==> src/rtl/reorder_buffer.sv <==
// Reorder buffer: allocates destination tags at issue, captures ALU/memory
// result broadcasts, retires completed entries in program order and answers
// operand tag lookups for the reservation station.
//
// Ports:
//   clk, rst                 clock, synchronous active-high reset
//   flush                    synchronous clear of all entries
//   issue_op, issue_rd       instruction being issued (op 5'b11111 = none)
//   issue_tag                tag the next accepted issue receives
//   rob_full                 registered; issue is ignored while high
//   alu_des_in/alu_data      ALU result broadcast (tag 0 = idle)
//   memory_des_in/_data      memory result broadcast (tag 0 = idle)
//   lookupN_tag/_ready/_value  combinational operand queries (N = 1, 2)
//   commit_valid/_tag/_rd/_value  registered in-order retirement
module reorder_buffer #(
  parameter int unsigned TAG_W = 3,
  parameter int unsigned DEPTH = 7
) (
  input  logic             clk,
  input  logic             rst,
  input  logic             flush,
  input  logic [4:0]       issue_op,
  input  logic [4:0]       issue_rd,
  output logic [TAG_W-1:0] issue_tag,
  output logic             rob_full,
  input  logic [TAG_W-1:0] alu_des_in,
  input  logic [31:0]      alu_data,
  input  logic [TAG_W-1:0] memory_des_in,
  input  logic [31:0]      memory_data,
  input  logic [TAG_W-1:0] lookup1_tag,
  output logic             lookup1_ready,
  output logic [31:0]      lookup1_value,
  input  logic [TAG_W-1:0] lookup2_tag,
  output logic             lookup2_ready,
  output logic [31:0]      lookup2_value,
  output logic             commit_valid,
  output logic [TAG_W-1:0] commit_tag,
  output logic [4:0]       commit_rd,
  output logic [31:0]      commit_value
);

  localparam int unsigned NENT   = 2 ** TAG_W;  // slot 0 exists but is never used
  localparam int unsigned DATA_W = 32;
  localparam logic [4:0]  OP_NONE = 5'b11111;

  logic [NENT-1:0]   valid_q, valid_d, ready_q, ready_d;
  logic [4:0]        op_q    [NENT];
  logic [4:0]        op_d    [NENT];
  logic [4:0]        rd_q    [NENT];
  logic [4:0]        rd_d    [NENT];
  logic [DATA_W-1:0] value_q [NENT];
  logic [DATA_W-1:0] value_d [NENT];
  logic [TAG_W-1:0]  head_q, head_d, tail_q, tail_d, count_q, count_d;
  logic              rob_full_q, rob_full_d;
  logic              commit_valid_q, commit_valid_d;
  logic [TAG_W-1:0]  commit_tag_q, commit_tag_d;
  logic [4:0]        commit_rd_q, commit_rd_d;
  logic [DATA_W-1:0] commit_value_q, commit_value_d;
  logic              issue_fire, commit_fire;

  // Pointers live in 1..DEPTH; tag 0 means "no tag".
  function automatic logic [TAG_W-1:0] ptr_inc(input logic [TAG_W-1:0] p);
    return (p == TAG_W'(DEPTH)) ? TAG_W'(1) : p + TAG_W'(1);
  endfunction

  // Stores and branches write no architectural register.
  function automatic logic no_dest(input logic [4:0] op);
    case (op)
      5'b10111, 5'b11000, 5'b11001,
      5'b01010, 5'b01011, 5'b01100, 5'b01101, 5'b11010, 5'b11011: return 1'b1;
      default: return 1'b0;
    endcase
  endfunction

  // Lookup result {ready, value}: stored value, else a same-cycle broadcast.
  function automatic logic [DATA_W:0] lookup(input logic [TAG_W-1:0] tag);
    if (tag == '0 || !valid_q[tag]) return '0;
    if (ready_q[tag])               return {1'b1, value_q[tag]};
    if (alu_des_in == tag)          return {1'b1, alu_data};
    if (memory_des_in == tag)       return {1'b1, memory_data};
    return '0;
  endfunction

  // Next-state: capture, commit, issue, then flush overrides everything.
  always_comb begin
    valid_d        = valid_q;
    ready_d        = ready_q;
    op_d           = op_q;
    rd_d           = rd_q;
    value_d        = value_q;
    head_d         = head_q;
    tail_d         = tail_q;
    count_d        = count_q;
    commit_valid_d = 1'b0;
    commit_tag_d   = commit_tag_q;
    commit_rd_d    = commit_rd_q;
    commit_value_d = commit_value_q;

    issue_fire  = (issue_op != OP_NONE) && !rob_full_q;
    commit_fire = (count_q != '0) && ready_q[head_q];

    // Only entries valid before this edge can capture; ALU applied last wins.
    for (int unsigned i = 1; i < NENT; i++) begin
      if (valid_q[TAG_W'(i)] && !ready_q[TAG_W'(i)]) begin
        if (memory_des_in == TAG_W'(i)) begin
          ready_d[TAG_W'(i)] = 1'b1;
          value_d[TAG_W'(i)] = memory_data;
        end
        if (alu_des_in == TAG_W'(i)) begin
          ready_d[TAG_W'(i)] = 1'b1;
          value_d[TAG_W'(i)] = alu_data;
        end
      end
    end

    if (commit_fire) begin
      commit_valid_d   = 1'b1;
      commit_tag_d     = head_q;
      commit_rd_d      = no_dest(op_q[head_q]) ? 5'd0 : rd_q[head_q];
      commit_value_d   = value_q[head_q];
      valid_d[head_q]  = 1'b0;
      ready_d[head_q]  = 1'b0;
      head_d           = ptr_inc(head_q);
    end

    if (issue_fire) begin
      valid_d[tail_q] = 1'b1;
      ready_d[tail_q] = 1'b0;
      op_d[tail_q]    = issue_op;
      rd_d[tail_q]    = issue_rd;
      tail_d          = ptr_inc(tail_q);
    end

    case ({issue_fire, commit_fire})
      2'b10:   count_d = count_q + TAG_W'(1);
      2'b01:   count_d = count_q - TAG_W'(1);
      default: count_d = count_q;
    endcase

    rob_full_d = (count_d == TAG_W'(DEPTH));

    if (flush) begin
      valid_d        = '0;
      ready_d        = '0;
      head_d         = TAG_W'(1);
      tail_d         = TAG_W'(1);
      count_d        = '0;
      rob_full_d     = 1'b0;
      commit_valid_d = 1'b0;
      commit_tag_d   = '0;
      commit_rd_d    = '0;
      commit_value_d = '0;
    end
  end

  // Control state with synchronous reset.
  always_ff @(posedge clk) begin
    if (rst) begin
      valid_q        <= '0;
      ready_q        <= '0;
      head_q         <= TAG_W'(1);
      tail_q         <= TAG_W'(1);
      count_q        <= '0;
      rob_full_q     <= 1'b0;
      commit_valid_q <= 1'b0;
      commit_tag_q   <= '0;
      commit_rd_q    <= '0;
      commit_value_q <= '0;
    end else begin
      valid_q        <= valid_d;
      ready_q        <= ready_d;
      head_q         <= head_d;
      tail_q         <= tail_d;
      count_q        <= count_d;
      rob_full_q     <= rob_full_d;
      commit_valid_q <= commit_valid_d;
      commit_tag_q   <= commit_tag_d;
      commit_rd_q    <= commit_rd_d;
      commit_value_q <= commit_value_d;
    end
  end

  // Payload storage is qualified by valid/ready, so it needs no reset.
  always_ff @(posedge clk) begin
    op_q    <= op_d;
    rd_q    <= rd_d;
    value_q <= value_d;
  end

  assign issue_tag    = tail_q;
  assign rob_full     = rob_full_q;
  assign commit_valid = commit_valid_q;
  assign commit_tag   = commit_tag_q;
  assign commit_rd    = commit_rd_q;
  assign commit_value = commit_value_q;

  assign {lookup1_ready, lookup1_value} = lookup(lookup1_tag);
  assign {lookup2_ready, lookup2_value} = lookup(lookup2_tag);

endmodule

==> config.mk <==
export PLATFORM = ihp-sg13g2
export DESIGN_NAME = reorder_buffer
export DESIGN_NICKNAME = d
export VERILOG_FILES = /design/src/rtl/reorder_buffer.sv
export SDC_FILE = /design/constraint.sdc
export NUM_CORES = 1
export LEC_CHECK = 0
export ABC_AREA = 0
export BUFFER_PORTS_ARGS = -buffer_cell sg13g2_buf_2
export CORE_MARGIN = 20
export CORE_UTILIZATION = 25
export CTS_CLUSTER_DIAMETER = 150
export DETAILED_ROUTE_END_ITERATION = 10
export GPL_ROUTABILITY_DRIVEN = 0
export HOLD_SLACK_MARGIN = 0.15
export PLACE_DENSITY = 0.41
export SLEW_MARGIN = 20
export SYNTH_ARGS = -nofsm -noshare
export SYNTH_HDL_FRONTEND = slang
export SYNTH_SLANG_ARGS = --single-unit
==> constraint.sdc <==
create_clock -name clk -period 1.3 [get_ports clk]
set_input_delay 0.13 -clock clk [delete_from_list [all_inputs] [get_ports clk]]
set_output_delay 0.13 -clock clk [all_outputs]
set_load 0.05 [all_outputs]
==> flow_summary.toml, run 1 <==
[status]
outcome = "complete, but fails checks"
violations = "setup timing"

[route]
via_per_inst = 6.04
final_antenna_net_count = 0
wl_per_cell_um = 39.6
wl_um = 156000
num_vias = 23800
drt_iter0_markers = 1185
first_pass_iters = 4
drc = 0

[cts]
cts.path.max_buffers = 3
cts_tree = "built"
cts_made_buffers = 56
cts-root-buf = "buf_16"
clk_pin_slew_worst_paths_ns = 0.03
h-tree-depth = 3
clock-sinks = 370
clkLatencyLatePin_ns = 0.30

[final_layout]
drive_gt1_share_pct = 22.0
layout_common_cells = "a21oi_1, buf_1, tiehi, dfrbpq_1, nor2_1"
post_layout_nonfiller_instances = 3935
antennaDiodeCount = 0
mostFrequentLayoutCell = "a21oi_1"
nNetsFinal = 4024
area_growth_syn_to_layout_pct = 37.1

[floorplanning]
num_rows = 111
die_height_um = 466
taps = 0
start_util_pct = 25.4
fp.dieArea_sq_um = 217000
io_pins = 200
core_area_sq_um = 178000
die_w_um = 466

[sta]
period_share_pct = 136
report.final.slew_viol_count = 0
setup_violations = 129
max_freq_ghz = 0.565
finClkSkew_ns = 0.0147
rsz0062_at_grt = "true"
setup_slack_ns = -0.470
slew_headroom_pct = 85.2
final.min_clock_period_ns = 1.77
drv_fanout = 0
tightest_slew_ns = 0.370
finalHoldViolCount = 0

[worst_setup_path]
start_kind = "flop"
endpoint_kind = "output port"
cp.depth = 9
required_ns = 1.17
crit_slowest_cell = "o21ai_1"
critical_path_class = "reg2out"
worstPathCellList = "buf_2 -> mux4_1 -> mux2_2 -> buf_8 -> buf_16 -> buf_8 -> o21ai_1 -> nor2b_2 -> buf_8"
reg2reg_depth = 10
crit_fanout = 3
worst-path-buf-inv = 5
path_delay_family = "buffers and inverters"
crit_arrival_ns = 1.64
slowest_delay_ns = 0.20
cpMostUsedCell = "buf_8"

[place]
io_buffers = 199
dp_hpwl_um = 124000
dp.cells = 3815

[global_route]
overflow = 0
grt_antenna_before_repair = 2
grt_pass1_vias = 25100
grt_pass1_wl_um = 218000
grt_use_total_pct = 9.13
grt_max_degree = 9

[hold_path]
hold_class = "in2reg"
holdPathStages = 4

[power]
p_comb_share_pct = 15.5
p_sw_w = 0.00745
share_clk_of_total_power_pct = 30.2
vdd_ir_drop_max_mv = 36.6
power.density_nw_per_um2 = 553
p_total_w = 0.0343
cellInternalPower_w = 0.0268
p_sw_share_pct = 21.7
seq_power_share_pct = 54.3
leakage_nw = 7730

[synth]
synth_area_sq_um = 45300
seq_area_frac_synth_pct = 40.0
ys_seq_elements = 370
ys_types = 36
syn_area_per_cell_sq_um = 15.9
synth_warnings = 2
syn_inst = 2852

[job]
maxCapViolCount = 0
[state kept, by name, indices dropped and copies added (netlist names)]
register      flops
commit_rd         5
commit_tag        3
commit_valid      1
commit_value     32
count_q           3
head_q            3
issue_tag         3
op_q             40
rd_q             40
ready_q           8
rob_full          1
valid_q           7
value_q         224
[final timing paths]
path / from / to / slack, ns
setup / recovery: ready_q[3] / lookup1_value[31] / -0.47
hold / removal: alu_data[28] / value_q[220] / 0.23
setup reg to reg: ready_q[2] / commit_value[31] / -0.32
hold reg to reg: commit_tag[1] / commit_tag[1] / 0.29
[power by group through the flow]
stage	Combinational, W	Sequential (W)	Clock, W
final	0.00532	0.0186	0.0103
after CTS	0.00528	0.0186	0.0104
after detailed placement	0.00513	0.0188	0
after global placement	0.00514	0.0188	0
after floorplan	0.00358	0.0183	0
after global routing	0.00584	0.0188	0.0109
[through the flow]
stage	utilization, %	TNS, ns	hold slack [ns]	setup slack [ns]	instance area, sq um
2_1_floorplan	-	-1.09	0.271	-0.0364	48200
3_3_place_gp	31.3	-111.46	0.290	-0.539	55800
3_5_place_dp	31.3	-108.50	0.293	-0.544	55800
4_1_cts	34.0	-41.56	0.153	-0.558	60600
5_1_grt	34.8	-52.81	0.184	-0.622	62100
6_report	34.8	-38.00	0.228	-0.470	62100
[final cells by class]
cell class / instances / area [sq um]
clock buffer: 58 / 2630
fill: 11600 / 116000
inverter: 16 / 109
multi-input combinational: 2097 / 24300
sequential: 370 / 18100
tie: 370 / 2690
timing repair buffer: 1024 / 14200
[worst min-delay path: cells and delay by family]
family	cells	cell delay, ns
buffers and inverters	2	0.21
AOI/OAI and AO/OA	2	0.15
[synthesized netlist by cell type (all sizes together)]
master	n	area (sq um)
a21o	8	102
a21oi	526	4770
a221oi	39	566
a22oi	180	1950
and2	157	1420
and3	2	25.4
and4	6	87.1
buf	368	3430
dfrbpq	370	18100
inv	16	102
mux2	243	4410
mux4	87	3310
nand2	121	878
nand2b	16	145
nand3	13	118
nand3b	3	38.1
nand4	6	65.3
nor2	377	2740
nor2b	151	1370
nor3	50	475
nor4	2	21.8
o21ai	89	807
or2	3	27.2
or3	1	12.7
tiehi	1	7.26
xnor2	3	43.5
xor2	14	203
[logic make-up (layout without fill, tap and decap cells)]
kind of cell,count (synthesis),in the layout,share of synthesized area (%)
buffers and inverters,384,1098,7.79
other,1,370,0.0160
DFF,370,370,40.0
and+or+nand+nor,908,908,16.4
xor gates and xnor gates,17,17,0.545
AOI/OAI and AO/OA,842,842,18.1
muxes,330,330,17.1
[timing repair]
item	CTS	global route
setup endpoints to repair	160	187
endpoints found under the hold margin	64	0
hold buffers	16	0
setup buffers	21	35
gates resized for setup	223	176
pin swaps	33	80
cloned	0	0
[layer usage]
layer   share of wire (%)  GRT usage [%]  vias up  routed length [um]
Metal3                 50           16.6      403               77300
Metal5              0.046              0        -                  71
Metal2                 48           19.8    11100               74500
Metal4                2.5          0.295       12                3830
Metal1                  -              -    12200                   -
(Power assumes the default switching activity.)
==> run 2: changes to the inputs <==
--- a/config.mk
+++ b/config.mk
@@ -7,13 +7,15 @@
 export LEC_CHECK = 0
 export ABC_AREA = 0
 export BUFFER_PORTS_ARGS = -buffer_cell sg13g2_buf_2
+export CELL_PAD_IN_SITES_DETAIL_PLACEMENT = 1
+export CELL_PAD_IN_SITES_GLOBAL_PLACEMENT = 1
 export CORE_MARGIN = 20
 export CORE_UTILIZATION = 25
 export CTS_CLUSTER_DIAMETER = 150
 export DETAILED_ROUTE_END_ITERATION = 10
 export GPL_ROUTABILITY_DRIVEN = 0
 export HOLD_SLACK_MARGIN = 0.15
-export PLACE_DENSITY = 0.41
+export PLACE_DENSITY = 0.49
 export SLEW_MARGIN = 20
 export SYNTH_ARGS = -nofsm -noshare
 export SYNTH_HDL_FRONTEND = slang
==> run 2 against run 1 <==
Compared with the run above:
- the run still ends with setup timing unresolved
- worst setup slack gained 0.056 ns
- sequential share of layout area shrank 0.12 points
- die area is the same
- final cell count shrank 0.38%
- sequential cell count is the same
- via count grew 0.45%
- non-clock buffer count shrank 15
- critical path type unchanged
- highest routed layer unchanged
==> flow_summary.toml, run 2 (same netlist as run 1, synthesis figures left out) <==
[route]
via_per_inst = 6.09
num_vias = 23900
wl_um = 158000
first_pass_iters = 4
drt_iter0_markers = 944
drc = 0
wl_per_cell_um = 40.3
final_antenna_net_count = 0

[global_route]
grt_pass1_vias = 25900
grt_use_total_pct = 9.28
grt_use_metal3_pct = 17.0
grt_max_degree = 9
overflow = 0
use_metal2_pct = 20.2
grt_pass1_wl_um = 223000
grt_antenna_before_repair = 0
metal4_usage_pct = 0.134
globalRoute.busiestLayer = "Metal2"

[floorplanning]
fp.dieArea_sq_um = 217000
die_w_um = 466
core_area_sq_um = 178000
io_pins = 200
die_height_um = 466
taps = 0
num_rows = 111
start_util_pct = 25.4

[final_layout]
finish.utilization_pct = 34.9
drive_gt1_share_pct = 21.7
multi_input_area_sq_um = 24300
nNetsFinal = 4009
reg.largest.list = "value_q (224), op_q (40), rd_q (40)"
fillers = 12500
layout_common_cells = "a21oi_1, tiehi, buf_1, dfrbpq_1, nor2_1"
area_growth_syn_to_layout_pct = 37.7
largest_reg_flops = 224
regMostFlops = "value_q"
antennaDiodeCount = 0
seqCellArea_sq_um = 18100
fin_area_sq_um = 62300
mostFrequentLayoutCell = "a21oi_1"

[sta]
final.min_clock_period_ns = 1.71
setup_slack_ns = -0.414
tightest_slew_ns = 0.302
rsz0062_at_grt = "true"
finClkSkew_ns = 0.0136
slew_headroom_pct = 88.0
report.final.slew_viol_count = 0
finalHoldViolCount = 0
setup_violations = 148
drv_fanout = 0
period_share_pct = 132
max_freq_ghz = 0.583

[worst_setup_path]
crit_slowest_cell = "dfrbpq_2"
cpMostUsedCell = "buf_8"
required_ns = 1.17
critical_path_class = "reg2out"
start_kind = "flop"
crit_arrival_ns = 1.58
endpoint_kind = "output port"
timing.rr.start = "ready_q[2]"
crit_fanout = 8
startpoint = "ready_q[7]"
slowest_delay_ns = 0.19
worstPathCellList = "buf_8 -> mux4_1 -> mux2_1 -> buf_8 -> buf_16 -> buf_8 -> o21ai_1 -> nor2b_2 -> buf_8"

[cts]
clk_pin_slew_worst_paths_ns = 0.03
cts_made_buffers = 56
cts-root-buf = "buf_16"
clkLatencyLatePin_ns = 0.30
cts_tree = "built"
cts.path.max_buffers = 3
h-tree-depth = 3
clock-sinks = 370

[place]
dp_hpwl_um = 126000
dpl-instance-area_sq_um = 56200
io_buffers = 199

[status]
violations = "setup timing"
outcome = "complete, but fails checks"

[power]
leakage_nw = 7430
vdd_ir_drop_max_mv = 21.3
power.density_nw_per_um2 = 553

[job]
maxCapViolCount = 0

[hold_path]
min_from = "alu_data[21]"
hold_class = "in2reg"
## run 2: cell count changes in the layout (fill, tap and decap cells not counted), moves of 10 or more
cell / change
buf_2: -18
buf_1: -17
nor2_1: +12
nor2_2: -12
buf_16: +10
buf_4: +10
## run 2: where the power goes
part / internal [W] / switching [W] / total [W]
clock network: 0.00649 / 0.00383 / 0.0103
logic: 0.00286 / 0.00266 / 0.00552
registers: 0.0176 / 0.000996 / 0.0186
## run 2: final timing paths
check                            to  slack, ns  cells after the start
setup / recovery  lookup1_value[14]      -0.41                      9
hold / removal          value_q[53]       0.23                      4
setup reg to reg   commit_value[20]      -0.29                     11
hold reg to reg       commit_tag[1]       0.29                      2
## run 2: per-layer routing
metal,routed length [um],share of wire [%]
Metal2,76300,48
Metal4,2440,1.5
Metal3,79200,50
Metal5,145,0.092
## run 2: what timing repair did
item                                    CTS  global route
hold endpoints to repair                 48             1
resized for setup                       329            43
hold buffers                             12             1
pin swaps                                71            36
setup buffers                            43            28
endpoints found under the setup margin  129           254
## run 2: metrics by stage
| stage | power [W] | TNS [ns] | hold WS, ns | worst slack [ns] | cells |
|---|---|---|---|---|---|
| final | 0.0344 | -37.28 | 0.226 | -0.414 | 3920 |
| after detailed placement | 0.0240 | -118.20 | 0.289 | -0.918 | 3798 |
| after global routing | 0.0357 | -51.63 | 0.180 | -0.570 | 3920 |
| after floorplan | 0.0219 | -1.09 | 0.271 | -0.0364 | 3221 |
| after CTS | 0.0345 | -39.06 | 0.150 | -0.507 | 3900 |
| after global placement | 0.0240 | -113.94 | 0.286 | -0.930 | 3798 |
## run 2: layout make-up
type	count	area share, %
Clock buffer	58	4.22
Inverter	16	0.166
Sequential cell	370	29.1
Multi-Input combinational cell	2097	38.9
Timing Repair Buffer	1009	23.2
Tie cell	370	4.31
## run 2: critical path: cells and delay by family, from the launching register on
kind | cells | cell delay [ns]
flip-flops | 1 | 0.19
multiplexers | 2 | 0.35
AND/OR/NAND/NOR | 1 | 0.15
AO/OA/AOI/OAI | 1 | 0.11
buffers and inverters | 5 | 0.49
==> run 3: changes to the inputs <==
--- a/config.mk
+++ b/config.mk
@@ -16,6 +16,7 @@
 export GPL_ROUTABILITY_DRIVEN = 0
 export HOLD_SLACK_MARGIN = 0.15
 export PLACE_DENSITY = 0.49
+export RECOVER_POWER = 50
 export SLEW_MARGIN = 20
 export SYNTH_ARGS = -nofsm -noshare
 export SYNTH_HDL_FRONTEND = slang
==> run 3 against run 2 <==
Compared with the run above:
- the flow still finishes with violations (setup timing)
- worst hold slack about the same
- count of clock-buffer cells in the layout unchanged
- global-route usage unchanged
- fmax about the same
- combinational power about the same
- design area decreased by 0.50%
- sequential cell count unchanged
- wire length about the same
- die area unchanged
- total power about the same
- sequential share of layout area increased by 0.15 points
- critical path type unchanged
- largest power group unchanged
==> flow_summary.toml, run 3 (same netlist as run 1, synthesis figures left out) <==
[status]
outcome = "complete, but fails checks"
violations = "setup timing"

[power]
power.density_nw_per_um2 = 555
cellInternalPower_w = 0.0269
share_clk_of_total_power_pct = 30.0
leakage_nw = 7440
p_sw_share_pct = 21.8
vdd_ir_drop_max_mv = 23.1
p_comb_share_pct = 16.0
seq_power_share_pct = 54.0
p_sw_w = 0.00749

[route]
first_pass_iters = 4
via_per_inst = 6.07
final_antenna_net_count = 0
wl_um = 158000
drt_iter0_markers = 887
drc = 0
wl_per_cell_um = 40.3
num_vias = 23800

[final_layout]
seqCellArea_sq_um = 18100
multi_input_area_sq_um = 24300
drive_gt1_share_pct = 20.1
fillers = 12500
layout_common_cells = "a21oi_1, buf_1, tiehi, dfrbpq_1, nor2_1"
fin_area_sq_um = 62000
largest_reg_flops = 224
antennaDiodeCount = 0
reg.largest.list = "value_q (224), op_q (40), rd_q (40)"
regMostFlops = "value_q"
nNetsFinal = 4009
mostFrequentLayoutCell = "a21oi_1"
area_growth_syn_to_layout_pct = 37.0

[floorplanning]
taps = 0
io_pins = 200
die_w_um = 466
start_util_pct = 25.4
num_rows = 111
core_area_sq_um = 178000
fp.dieArea_sq_um = 217000
die_height_um = 466

[hold_path]
hold_class = "in2reg"

[cts]
clock-sinks = 370
clk_pin_slew_worst_paths_ns = 0.03
cts_tree = "built"
cts-root-buf = "buf_16"
cts_made_buffers = 56
h-tree-depth = 3
clkLatencyLatePin_ns = 0.30
cts.path.max_buffers = 3

[sta]
final.min_clock_period_ns = 1.71
hold_slack_ns = 0.226
finClkSkew_ns = 0.0151
drv_fanout = 0
setup_slack_ns = -0.414
report.final.slew_viol_count = 0
finalHoldViolCount = 0
rsz0062_at_grt = "true"
setup_violations = 258
slew_headroom_pct = 87.6
max_freq_ghz = 0.583
tightest_slew_ns = 0.310
period_share_pct = 132

[worst_setup_path]
required_ns = 1.17
start_kind = "flop"
reg2reg_to = "valid_q[4]"
reg2reg_depth = 11
r2r_slack_ns = -0.28
critical_path_class = "reg2out"
crit_path_end = "lookup2_value[0]"
startpoint = "ready_q[7]"
timing.rr.start = "head_q[2]"
crit_fanout = 6
endpoint_kind = "output port"
crit_arrival_ns = 1.58

[job]
maxCapViolCount = 0

[place]
dpl-instance-area_sq_um = 56200
dp_hpwl_um = 126000
io_buffers = 199
post-place-ws_ns = -0.918

[global_route]
grt_max_degree = 9
grt_pass1_vias = 25900
grt_pass1_wl_um = 223000
grt_antenna_before_repair = 0
overflow = 0
grt_use_total_pct = 9.28
==> run 3: cell count changes in the layout (fill, tap and decap cells not counted) <==
| cell | before | now |
|---|---|---|
| nor3_2 | 30 | 29 |
| buf_1 | 367 | 425 |
| nor2b_1 | 113 | 114 |
| buf_16 | 111 | 109 |
| nor2b_2 | 38 | 37 |
| nor3_1 | 20 | 21 |
| buf_2 | 263 | 218 |
| buf_8 | 251 | 244 |
| buf_4 | 62 | 58 |
==> run 3: metal layers <==
| metal | track usage (%) | vias up | wire [um] |
|---|---|---|---|
| Metal2 | 20.2 | 11300 | 76400 |
| Metal3 | 17.0 | 274 | 79300 |
| Metal5 | 0.0187 | - | 88 |
| Metal1 | - | 12200 | - |
| Metal4 | 0.134 | 4 | 2330 |
==> run 3: layout make-up <==
type | instances | share of cell area [%]
multi-input combinational | 2097 | 39.1
timing repair buffer | 1009 | 22.9
tie | 370 | 4.33
clock buffer | 58 | 4.24
sequential | 370 | 29.3
inverter | 16 | 0.167
==> run 3: how the worst min path moves through the flow <==
stage                        startpoint             to  slack [ns]  depth (start not counted)
final                      alu_data[21]    value_q[53]        0.23                          4
after global routing        issue_op[0]        op_q[5]        0.18                          3
after CTS                           rst   commit_valid        0.15                          5
after detailed placement  commit_tag[1]  commit_tag[1]        0.29                          2
after global placement    commit_tag[1]  commit_tag[1]        0.29                          2
after floorplan              ready_q[0]     ready_q[0]        0.27                          2
==> run 3: power by group through the flow <==
stage / combinational (W) / sequential [W] / clock (W)
floorplan: 0.00358 / 0.0183 / 0
global route: 0.00604 / 0.0187 / 0.0109
CTS: 0.00551 / 0.0186 / 0.0104
finish: 0.00550 / 0.0186 / 0.0103
detailed placement: 0.00533 / 0.0187 / 0
global placement: 0.00531 / 0.0187 / 0
==> run 3: what timing repair did <==
| action | CTS | global route |
|---|---|---|
| setup buffers | 43 | 28 |
| pin swaps | 71 | 36 |
| hold buffers | 12 | 1 |
| gates resized for setup | 329 | 43 |
| setup endpoints to repair | 129 | 254 |
| endpoints found under the hold margin | 48 | 1 |
==> run 3: per-stage QoR <==
| stage | setup TNS (ns) | cells | utilization, % | total power (W) |
|---|---|---|---|---|
| floorplan | -1.09 | 3221 | - | 0.0219 |
| global placement | -113.94 | 3798 | 31.5 | 0.0240 |
| detailed placement | -118.20 | 3798 | 31.5 | 0.0240 |
| CTS | -39.06 | 3900 | 34.7 | 0.0345 |
| global route | -64.45 | 3920 | 34.7 | 0.0356 |
| finish | -42.73 | 3920 | 34.7 | 0.0344 |
==> run 3: worst max-delay path: stages (launching register included) <==
cell	delay (ns)
dfrbpq_2	0.19
buf_8	0.08
buf_1	0.08
mux4_1	0.19
mux2_2	0.20
buf_16	0.12
buf_4	0.08
mux2_2	0.17
nor2_2	0.07
buf_8	0.10
